### config.mk
export PLATFORM = ihp-sg13g2
export DESIGN_NAME = pwm_capture
export DESIGN_NICKNAME = d
export VERILOG_FILES = /design/src/rtl/pwm_capture.sv
export SDC_FILE = /design/constraint.sdc
export NUM_CORES = 1
export LEC_CHECK = 0
export BUFFER_PORTS_ARGS = -buffer_cell sg13g2_buf_2
export CORE_AREA = 20 20 115 118
export DETAILED_ROUTE_END_ITERATION = 8
export DIE_AREA = 0 0 135 138
export PLACE_DENSITY = 0.85
export RECOVER_POWER = 50
export SYNTH_ARGS = -nofsm -noshare
export SYNTH_HDL_FRONTEND = slang
export SYNTH_SLANG_ARGS = --single-unit
### constraint.sdc
create_clock -name clk -period 2.7 [get_ports clk]
set_input_delay 0.135 -clock clk [delete_from_list [all_inputs] [get_ports clk]]
set_output_delay 0.135 -clock clk [all_outputs]
set_load 0.005 [all_outputs]
### src/rtl/pwm_capture.sv
// PWM/square-wave capture: measures period (rise to rise) and high time in clk cycles,
// publishing one result per period with a one-cycle valid strobe and a sticky timeout flag.
module pwm_capture #(
    parameter int CNT_W       = 16,
    parameter int SYNC_STAGES = 2,
    parameter int TIMEOUT     = (2**CNT_W) - 1
) (
    input  logic             clk,
    input  logic             rst,
    input  logic             pwm_in,
    input  logic             enable,
    output logic [CNT_W-1:0] period_out,
    output logic [CNT_W-1:0] high_out,
    output logic             meas_valid,
    output logic             timeout_flag
);

    typedef enum logic [1:0] {
        ST_IDLE = 2'd0,
        ST_ARM  = 2'd1,
        ST_HIGH = 2'd2,
        ST_LOW  = 2'd3
    } state_t;

    localparam logic [CNT_W-1:0] TIMEOUT_C = CNT_W'(TIMEOUT);
    localparam logic [CNT_W-1:0] CNT_ZERO  = {CNT_W{1'b0}};
    localparam logic [CNT_W-1:0] CNT_ONE   = {{(CNT_W-1){1'b0}}, 1'b1};

    // Saturating increment keeps the counter pinned at TIMEOUT when an edge wins that cycle.
    function automatic logic [CNT_W-1:0] sat_inc(input logic [CNT_W-1:0] v);
        return (v == TIMEOUT_C) ? TIMEOUT_C : (v + CNT_ONE);
    endfunction

    logic [SYNC_STAGES-1:0] sync_q;
    logic                   s_dly_q;
    state_t                 state_q, state_d;
    logic [CNT_W-1:0]       cnt_q, cnt_d;
    logic [CNT_W-1:0]       high_reg_q, high_reg_d;
    logic [CNT_W-1:0]       period_q, period_d;
    logic [CNT_W-1:0]       high_q, high_d;
    logic                   valid_q, valid_d;
    logic                   tflag_q, tflag_d;
    logic                   s_s, rise_s, fall_s;

    assign s_s    = sync_q[SYNC_STAGES-1];
    assign rise_s = s_s & ~s_dly_q;
    assign fall_s = ~s_s & s_dly_q;

    // Input synchronizer chain plus one extra stage for edge detection.
    always_ff @(posedge clk or negedge rst) begin
        if (!rst) begin
            sync_q  <= {SYNC_STAGES{1'b0}};
            s_dly_q <= 1'b0;
        end else begin
            sync_q  <= {sync_q[SYNC_STAGES-2:0], pwm_in};
            s_dly_q <= s_s;
        end
    end

    // State, counter and result registers.
    always_ff @(posedge clk or negedge rst) begin
        if (!rst) begin
            state_q    <= ST_IDLE;
            cnt_q      <= CNT_ZERO;
            high_reg_q <= CNT_ZERO;
            period_q   <= CNT_ZERO;
            high_q     <= CNT_ZERO;
            valid_q    <= 1'b0;
            tflag_q    <= 1'b0;
        end else begin
            state_q    <= state_d;
            cnt_q      <= cnt_d;
            high_reg_q <= high_reg_d;
            period_q   <= period_d;
            high_q     <= high_d;
            valid_q    <= valid_d;
            tflag_q    <= tflag_d;
        end
    end

    // Next-state logic: disable beats edges, edges beat timeout.
    always_comb begin
        state_d    = state_q;
        cnt_d      = cnt_q;
        high_reg_d = high_reg_q;
        period_d   = period_q;
        high_d     = high_q;
        valid_d    = 1'b0;
        tflag_d    = tflag_q;
        if (!enable) begin
            state_d = ST_IDLE;
            cnt_d   = CNT_ZERO;
            tflag_d = 1'b0;
        end else begin
            case (state_q)
                ST_IDLE: begin
                    state_d = ST_ARM;
                    cnt_d   = CNT_ZERO;
                end
                ST_ARM: begin
                    if (rise_s) begin
                        state_d = ST_HIGH;
                        cnt_d   = CNT_ONE;
                    end else begin
                        cnt_d   = CNT_ZERO;
                    end
                end
                ST_HIGH: begin
                    if (fall_s) begin
                        high_reg_d = cnt_q;
                        cnt_d      = sat_inc(cnt_q);
                        state_d    = ST_LOW;
                    end else if (cnt_q == TIMEOUT_C) begin
                        tflag_d    = 1'b1;
                        cnt_d      = CNT_ZERO;
                        state_d    = ST_ARM;
                    end else begin
                        cnt_d      = sat_inc(cnt_q);
                    end
                end
                ST_LOW: begin
                    if (rise_s) begin
                        period_d = cnt_q;
                        high_d   = high_reg_q;
                        valid_d  = 1'b1;
                        tflag_d  = 1'b0;
                        cnt_d    = CNT_ONE;
                        state_d  = ST_HIGH;
                    end else if (cnt_q == TIMEOUT_C) begin
                        tflag_d  = 1'b1;
                        cnt_d    = CNT_ZERO;
                        state_d  = ST_ARM;
                    end else begin
                        cnt_d    = sat_inc(cnt_q);
                    end
                end
                default: begin
                    state_d = ST_IDLE;
                    cnt_d   = CNT_ZERO;
                end
            endcase
        end
    end

    assign period_out   = period_q;
    assign high_out     = high_q;
    assign meas_valid   = valid_q;
    assign timeout_flag = tflag_q;

endmodule

==> qor.yml, run 1 <==
hold_path_class: "primary input to asynchronous set/reset pin"
max_freq_ghz: 0.5577
syn_inst: 213
dr.first_iter.drc_count: 75
cts_made_buffers: 17
stdcell_count: 292
antenna_found_initial: 0
crit_slowest_cell: "nor3_1"
grt_overflow_total: 0
die_y_um: 138
die_x_um: 135
path_buf_inv: 1
synth_nets: 217
routed_via_density: 6.322
drtPass1Iterations: 4
drive_above_1_share: 0.1233
worst_slack_ns: 0.9069
floorplan.initialDensity: 0.5937
drv_fanout: 1
dp_cells: 264
clock_sinks: 71
period_share: 0.6641
ys_seq_elements: 71
finalHoldViolCount: 0
cts_tree: "done"
slew_headroom: 0.7450
wl_per_cell_um: 27.36
place_hpwl_um: 5901
ys_seq_area_frac: 0.6556
path_max_fanout: 8
final_cell_mix: "dfrbpq_1, mux2_1, buf_1"
synth_top_area_cell: "dfrbpq_1"
netlist_area_um2: 5305
p_per_area_nw_per_um2: 355.7
syn_to_final_growth_pct: 16.28
synth_top_area_share: 0.6556
cts.repair.resized: 0
r2r_start: "state_q[1]"
die_area_um2: 18630
arrival_ns: 2.00
taps: 0
insertion_delay_ns: 0.33
end_kind: "flip-flop"
globalRouteTotalUtil: 0.06367
violations: "fanout limit"
crit_chain: "nand2_1 -> nor3_1 -> nand3_1 -> buf_1 -> nand4_1"
clock-skew-final_ns: 0.005243
htreeDepth: 4
clk_pin_slew_ns: 0.03
cp_data_required_time_ns: 2.90
pin_count: 38
vias: 1846
grt_first_pass_wirelength_um: 12820
min_period_ns: 1.793
setup_tns_ns: 0
grt_max_degree: 17
postRouteAntennaNets: 0
tightest_slew_ns: 0.6393
drcViolationCount: 0
worstSetupStartpointType: "flip-flop"
final_max_slew_viol_count: 0
rows: 25
cts_buffer_depth: 2
ys_top_cells_by_area: "dfrbpq_1, mux2_1, o21ai_1"
status: "complete, but fails checks"
layout.nets: 289
cp_top_family: "simple AND/OR/NAND/NOR gates"
first_global_vias: 1944
routabilityCongestion: 0.4837
setup_violations: 0
path_class: "flip-flop to flip-flop"
yosysWarnings: 1
synth_cell_types: 26
io_buffers: 37
cts_setup_buffers: 0
diodes: 0
max_stage_delay_ns: 0.54
drv_cap: 0
fp.coreArea_um2: 8936
final_common_cell: "dfrbpq_1"
setup.worst_path.start: "state_q[1]"
ir_drop_mv: 2.737
drt-total-wl_um: 7989
preCtsSetupSlack_ns: 0.9542
avgSynthCellArea_um2: 24.91
p_leak_nw: 212.8
cts_root_buffer: "buf_4"
rsz0062_at_grt: "false"
[worst reg2reg max path, stage by stage, from the launching register on]
cell and delay (ns):
dfrbpq_1 0.25, nand2_1 0.14, nor3_1 0.54, nand3_1 0.46, buf_1 0.21, nand4_1 0.07
[layer usage]
metal / track usage / wire length (um) / share of wire / up-vias
Metal2: 0.1670 / 4584 / 0.57 / 846
Metal5: 0 / 0 / 0 / -
Metal4: 0 / 55 / 0.0069 / 0
Metal3: 0.09527 / 3348 / 0.42 / 26
Metal1: - / - / - / 974
[what timing repair did]
item,in CTS,in global routing
endpoints found under the hold margin,4,0
hold buffers,2,0
endpoints found under the setup margin,0,0
[through the flow]
stage	instance area [um2]	total power (W)	util	hold WS, ns
finish	6169	0.002194	0.6904	0.1114
floorplan	5305	0.001455	-	0.1672
CTS	6211	0.002208	0.6950	0.01988
detailed placement	5737	0.001475	0.6420	0.1869
global route	6169	0.002252	0.6904	0.08428
global placement	5737	0.001474	0.6420	0.1866
[synthesized netlist by cell type (all sizes together)]
cell type	number
and3	1
or2	1
a22oi	1
nor2b	2
nand4	9
and4	1
nand2b	2
nor2	7
o21ai	13
nor3	2
dfrbpq	71
or3	1
mux2	50
a21oi	4
nand3b	4
inv	6
nand2	7
a221oi	1
buf	7
xnor2	7
xor2	5
nor4	3
nand3	8
[area by class of cell]
type | instances | area (um2)
clock buffers | 17 | 391.9
clock inverters | 9 | 48.99
fillers | 392 | 2767
inverters | 6 | 32.66
multi-input cells | 129 | 1736
flip-flops and latches | 71 | 3478
repair buffers | 60 | 480.8
[cells by family after synthesis]
family                    after synthesis  share of synthesized area
DFF                                    71                     0.6556
muxes                                  50                     0.1717
and+or+nand+nor                        48                    0.08892
AOI/OAI and AO/OA                      19                    0.03385
buffers and inverters                  13                    0.01710
xor gates and xnor gates               12                    0.03283
[power breakdown]
group           total, W  internal, W  switching [W]
sequential       0.00143      0.00143     0.00000386
combinational  0.0000319    0.0000112      0.0000206
clock           0.000732     0.000456       0.000276
total            0.00219      0.00189       0.000301
[sequential cells by signal (all words and copies together) (netlist names)]
name          flops
cnt_q            16
high_reg_q       16
s_dly_q           1
meas_valid        1
high_out         16
sync_q            2
state_q           2
period_out       16
timeout_flag      1
[worst paths after layout]
| kind | slack [ns] | end | cells past startpoint |
|---|---|---|---|
| min reg2reg | 0.19 | sync_q[1] | 0 |
| min | 0.11 | high_out[1] | 1 |
| max in group asynchronous | 1.87 | cnt_q[8] | 4 |
| min in group clk | 0.19 | sync_q[1] | 0 |
| max | 0.91 | cnt_q[14] | 5 |
| max reg2reg | 0.91 | cnt_q[14] | 5 |
Power figures use the tool's default switching activity.
==> run 2: changes to the inputs <==
- CORE_AREA: 20 20 115 118 -> 20 20 119 122
- DIE_AREA: 0 0 135 138 -> 0 0 139 142
- PLACE_DENSITY: 0.85 -> 0.79
- clock period: 2.7 -> 1.8 ns (I/O delays scaled with it)
==> run 2 against run 1 <==
Net effect:
- the run still ends with fanout limit unresolved
- die area up 5.9%
- critical path depth stayed put
- core utilization decreased by 5.0 points
- clock power increased by 50%
- fmax is 23% higher
- flip-flop and latch count unchanged
- sequential share of layout area down 0.20 points
==> qor.yml, run 2 (synthesis results as in run 1) <==
min_period_ns: 1.458  # -0.3354 ns
hold_slack_ns: 0.1985  # +0.08715 ns
p_int_w: 0.002840  # +50%
pin_count: 38  # unchanged
rows: 26  # +4.0%
die_area_um2: 19740  # +5.9%
p_leak_nw: 255.2  # +20%
finalHoldViolCount: 0  # unchanged
cp_data_required_time_ns: 2.00  # -0.90 ns
die_y_um: 142  # +2.9%
drive_above_1_share: 0.1502  # +0.02688
taps: 0  # unchanged
final_max_slew_viol_count: 0  # unchanged
period_share: 0.8098  # +0.1457
floorplan.initialDensity: 0.5486  # -0.04511
setup_violations: 0  # unchanged
cts.repair.resized: 0  # unchanged
power.share.sequential: 0.652  # about the same
hold_path_class: "primary input to asynchronous set/reset pin"
cts_buffer_depth: 2  # unchanged
vias: 1858  # +0.65%
status: "complete, but fails checks"
grt_first_pass_wirelength_um: 12350  # -3.7%
multi_input_area_um2: 1736  # unchanged
clock_power_share: 0.333  # about the same
clk_pin_slew_ns: 0.03  # about the same
insertion_delay_ns: 0.33  # about the same
stdcell_count: 293  # +0.34%
worstSetupStartpointType: "flip-flop"
postRouteAntennaNets: 0  # unchanged
p_per_area_nw_per_um2: 531.5  # +49%
cts_made_buffers: 17  # unchanged
max_freq_ghz: 0.6860  # +23%
drv_cap: 0  # unchanged
final_cell_mix: "dfrbpq_1, mux2_1, buf_1"
syn_to_final_growth_pct: 16.69
clock_sinks: 71  # unchanged
path_class: "flip-flop to flip-flop"
tightest_slew_ns: 0.3511  # -0.2882 ns
violations: "fanout limit"
num-fill-cells: 455  # +16%
drv_fanout: 1  # unchanged
clock-skew-final_ns: 0.005369  # +0.0001258 ns
finalPower_w: 0.003290  # +50%
setup_tns_ns: 0  # unchanged
dp_cells: 265  # +0.38%
drcViolationCount: 0  # unchanged
routed_via_density: 6.341  # +0.31%
drt-total-wl_um: 7935  # -0.68%
ir_drop_mv: 3.184  # +16%
r2r_slack_ns: 0.34  # -0.56 ns
end_kind: "flip-flop"
place_hpwl_um: 5752  # -2.5%
cts_root_buffer: "buf_4"
grt_max_degree: 17  # unchanged
first_global_vias: 1910  # -1.7%
arrival_ns: 1.65  # -0.35 ns
path_max_fanout: 8  # unchanged
cts_setup_buffers: 0  # unchanged
netSwitchingPower_w: 0.0004505  # +50%
routabilityCongestion: 0.4794  # -0.89%
globalRouteTotalUtil: 0.05725  # -0.006415
cts_tree: "done"
slew_headroom: 0.8600  # +0.1149
final_common_cell: "dfrbpq_1"
combPwrFrac: 0.014  # about the same
fp.coreArea_um2: 9671  # +8.2%
rsz0062_at_grt: "false"
io_buffers: 37  # unchanged
die_x_um: 139  # +3.0%
swShare: 0.1369  # about the same
r2r_cells: 5  # unchanged
drtPass1Iterations: 4  # unchanged
antenna_found_initial: 0  # unchanged
dr.first_iter.drc_count: 102  # +36%
diodes: 0  # unchanged
grt_overflow_total: 0  # unchanged
regArea_um2: 3478  # unchanged
htreeDepth: 4  # unchanged
layout.nets: 290  # +0.35%
hold_buffers: 2  # unchanged
wl_per_cell_um: 27.08  # -1.0%
[run 2: per-layer routing]
| layer | vias to the layer above | part of all wire | track usage | wire (um) |
|---|---|---|---|---|
| Metal1 | 980 | - | - | - |
| Metal2 | 851 | 0.55 | 0.1506 | 4363 |
| Metal3 | 27 | 0.43 | 0.08713 | 3440 |
| Metal4 | 0 | 0.017 | 0 | 131 |
| Metal5 | - | 0 | 0 | 0 |
[run 2: layout make-up]
type / instances / share of cell area
clock inverter: 9 / 0.007913
timing repair buffer: 61 / 0.08118
clock buffer: 17 / 0.06331
sequential: 71 / 0.5618
inverter: 6 / 0.005276
multi-input combinational: 129 / 0.2805
[run 2: worst max-delay path, cell delays in order (launching register included)]
cell and delay (ns):
dfrbpq_1 0.26, nand4_1 0.36, nor4_2 0.23, nand3_1 0.25, buf_2 0.19, o21ai_1 0.05
[run 2: power groups by stage]
stage	Combinational, W	Sequential (W)	Clock, W
4_1_cts	0.0000481	0.00215	0.00111
5_1_grt	0.0000511	0.00214	0.00117
2_1_floorplan	0.0000149	0.00217	0
6_report	0.0000474	0.00215	0.00110
3_3_place_gp	0.0000440	0.00217	0
3_5_place_dp	0.0000453	0.00217	0
[run 2: worst paths after layout]
check / startpoint / to
setup / recovery: cnt_q[0] / cnt_q[6]
hold / removal: rst / period_out[5]
setup reg to reg: cnt_q[0] / cnt_q[6]
hold reg to reg: sync_q[0] / sync_q[1]
max in group asynchronous: rst / high_out[13]
min in group clk: sync_q[0] / sync_q[1]
[run 2: per-stage QoR]
step	util	instance area, um2	setup WS (ns)
2_1_floorplan	-	5305	0.5318
3_3_place_gp	0.5940	5744	0.4387
3_5_place_dp	0.5940	5744	0.3981
4_1_cts	0.6430	6218	0.3776
5_1_grt	0.6402	6191	0.2331
6_report	0.6402	6191	0.3423
==> run 3: changes to the inputs <==
- ABC_AREA: default -> 1
- CORE_AREA: 20 20 119 122 -> 20 20 124 127
- DIE_AREA: 0 0 139 142 -> 0 0 144 147
- PLACE_DENSITY: 0.79 -> 0.76
- clock period: 1.8 -> 1.3 ns (I/O delays scaled with it)
==> run 3 against run 2 <==
Net effect:
- global-route usage fell by 0.14 points
- synthesized area increased by 0.92%
- largest cell class unchanged
- die area up 7.2%
- sequential share of layout area fell by 1.8 points
- design area up 3.4%
- wire length increased by 2.1%
- worst hold slack worse by 0.16 ns
- critical endpoint is now cnt_q[3]
- the run ends with fanout limit, setup timing unresolved
- setup slack worse by 0.39 ns
==> qor.yml, run 3 <==
layout.nets: 378  # +30%
cts_tree: "done"
preCtsSetupSlack_ns: -0.05566  # -0.4538 ns
slew_headroom: 0.9120  # +0.05198
setup_violations: 17  # +17
routabilityCongestion: 0.4899  # +2.2%
ir_drop_mv: 5.363  # +68%
worst_slack_ns: -0.05140  # -0.3937 ns
dp_cells: 350  # +32%
io_buffers: 37  # unchanged
clock_power_share: 0.305  # -0.028
ys_top_cells_by_area: "dfrbpq_1, nand2_1, mux2_1"
wl_metal3_um: 3268  # -5.0%
final_cell_mix: "dfrbpq_1, buf_1, nand2_1"
diodes: 0  # unchanged
dr.first_iter.drc_count: 102  # unchanged
swShare: 0.1590  # +0.02211
synth_compound_area_frac: 0.06674  # +0.03289
netSwitchingPower_w: 0.0007884  # +75%
wl_metal4_um: 68  # -48%
routed_via_density: 5.344  # -16%
min_path_cells: 4
r2r_cells: 9  # +4
die_area_um2: 21170  # +7.2%
grt_first_pass_wirelength_um: 13240  # +7.2%
rows: 27  # +3.8%
p_leak_nw: 300.9  # +18%
drtPass1Iterations: 4  # unchanged
netlist_area_um2: 5354  # +0.92%
hold-path-endpoint: "state_q[1]"
insertion_delay_ns: 0.33  # about the same
min_from: "enable"
cts_root_buffer: "buf_4"
cts_buffer_depth: 2  # unchanged
clk_pin_slew_ns: 0.03  # about the same
end_kind: "flip-flop"
drv_fanout: 1  # unchanged
synth_most_common_cell: "dfrbpq_1"
drv_cap: 0  # unchanged
drive_above_1_share: 0.1575  # +0.007310
drcViolationCount: 0  # unchanged
period_share: 1.040  # +0.2297
drt-total-wl_um: 8100  # +2.1%
hold_path_class: "primary input to flip-flop"
power.share.sequential: 0.634  # -0.018
combPwrFrac: 0.061  # +0.047
r2r_start: "cnt_q[3]"
final_common_cell: "dfrbpq_1"
max_freq_ghz: 0.7400  # +7.9%
status: "complete, but fails checks"
r2r_slack_ns: -0.05  # -0.39 ns
muxShareOfSynthArea: 0.05422  # -0.1175
cts_made_buffers: 17  # unchanged
cp_data_required_time_ns: 1.51  # -0.49 ns
grt_overflow_total: 0  # unchanged
synthXorXnorAreaFrac: 0  # -0.03283
antenna_found_initial: 0  # unchanged
ys_seq_elements: 71  # unchanged
clock-skew-final_ns: 0.005382  # +0.00001241 ns
place_hpwl_um: 6282  # +9.2%
first_global_vias: 2177  # +14%
wl_metal2_um: 4763  # +9.2%
p_per_area_nw_per_um2: 774.3  # +46%
stdcell_count: 381  # +30%
r2r_end: "cnt_q[3]"
synth_cell_types: 19  # -27%
clock_sinks: 71  # unchanged
finalHoldViolCount: 0  # unchanged
yosys.area_share.simple: 0.1728  # +0.08391
synth_ff_type: "dfrbpq_1"
syn_to_final_growth_pct: 19.59
yosysWarnings: 1  # unchanged
vias: 2036  # +9.6%
tightest_slew_ns: 0.2208  # -0.1303 ns
worstSetupStartpointType: "flip-flop"
min_period_ns: 1.351  # -0.1063 ns
syn_inst: 280  # +31%
top_layer: "Metal4"
pin_count: 38  # unchanged
globalRouteTotalUtil: 0.05585  # -0.001408
floorplan.initialDensity: 0.5060  # -0.04259
fp.coreArea_um2: 10580  # +9.4%
path_class: "flip-flop to flip-flop"
violations: "fanout limit, setup timing"
synth_nets: 284  # +31%
ys_seq_area_frac: 0.6496  # -0.005994
synth_top_area_share: 0.6496  # -0.005994
taps: 0  # unchanged
die_y_um: 147  # +3.5%
ys_top_cells_by_count: "dfrbpq_1, nand2_1, o21ai_1"
wl_per_cell_um: 21.26  # -21%
htreeDepth: 4  # unchanged
grt_max_degree: 17  # unchanged
die_x_um: 144  # +3.6%
synth_comb_area_leader: "simple AND/OR/NAND/NOR gates"
path_max_fanout: 7  # -1
final_max_slew_viol_count: 0  # unchanged
rsz0062_at_grt: "true"
arrival_ns: 1.56  # -0.09 ns
post-route-util: 0.6051  # -0.03504
p_int_w: 0.004169  # +47%
avgSynthCellArea_um2: 19.12  # -23%
synth_top_area_cell: "dfrbpq_1"
postRouteAntennaNets: 0  # unchanged
==> run 3: power by group through the flow <==
stage,logic (W),registers (W),clock network [W]
floorplan,0.000164,0.00317,0
global placement,0.000283,0.00317,0
detailed placement,0.000287,0.00317,0
CTS,0.000299,0.00314,0.00154
global route,0.000343,0.00315,0.00164
finish,0.000302,0.00314,0.00151
==> run 3: worst max-delay path by stage <==
stage | from | to | slack (ns) | cells after the start
final | cnt_q[3] | cnt_q[3] | -0.05 | 9
after CTS | cnt_q[3] | cnt_q[12] | -0.07 | 9
after global placement | cnt_q[0] | cnt_q[8] | -0.003 | 9
after floorplan | cnt_q[0] | cnt_q[4] | -0.20 | 10
after detailed placement | cnt_q[0] | cnt_q[12] | -0.06 | 9
after global routing | cnt_q[0] | cnt_q[12] | -0.19 | 9
==> run 3: cell type report <==
| cell class | instances | area (um2) |
|---|---|---|
| Sequential cell | 71 | 3482 |
| Timing Repair Buffer | 86 | 693.1 |
| Inverter | 32 | 177.8 |
| Multi-Input combinational cell | 166 | 1609 |
| Clock inverter | 9 | 48.99 |
| Clock buffer | 17 | 391.9 |
| Fill cell | 537 | 4179 |
==> run 3: layer usage <==
| layer | up-vias | track usage |
|---|---|---|
| Metal1 | 1162 | - |
| Metal2 | 855 | 0.1521 |
| Metal3 | 19 | 0.08102 |
| Metal4 | 0 | 0 |
| Metal5 | - | 0 |
==> run 3: kinds of logic after synthesis <==
kind of cell	after synthesis
compound gates	39
buf+inv	43
flops	71
mux	16
simple gates	111
==> run 3: stage by stage <==
| stage | TNS (ns) | hold slack, ns | power [W] | area, um2 |
|---|---|---|---|---|
| 2_1_floorplan | -3.022 | 0.09723 | 0.003331 | 5356 |
| 3_5_place_dp | -0.7446 | 0.1567 | 0.003458 | 5922 |
| 4_1_cts | -1.082 | 0.008288 | 0.004982 | 6436 |
| 3_3_place_gp | -0.01159 | 0.1560 | 0.003452 | 5922 |
| 5_1_grt | -3.209 | 0.02520 | 0.005131 | 6403 |
| 6_report | -0.7052 | 0.03474 | 0.004958 | 6403 |
==> run 3: what timing repair did <==
action                                  4_1_cts  5_1_grt
setup buffers                                 3        0
pin swaps                                     1        1
gates resized for setup                       5        5
gates cloned                                  0        0
hold buffers                                  2        0
hold endpoints to repair                      2        0
endpoints found under the setup margin       18       19
==> run 3: critical path: stages, from the launching register on <==
cell      delay, ns
dfrbpq_2       0.19
inv_2          0.04
nor3_2         0.11
nand4_1        0.14
nor3_2         0.10
nand4_1        0.15
nor3_2         0.13
nand4_1        0.17
buf_4          0.15
nand2_2        0.03
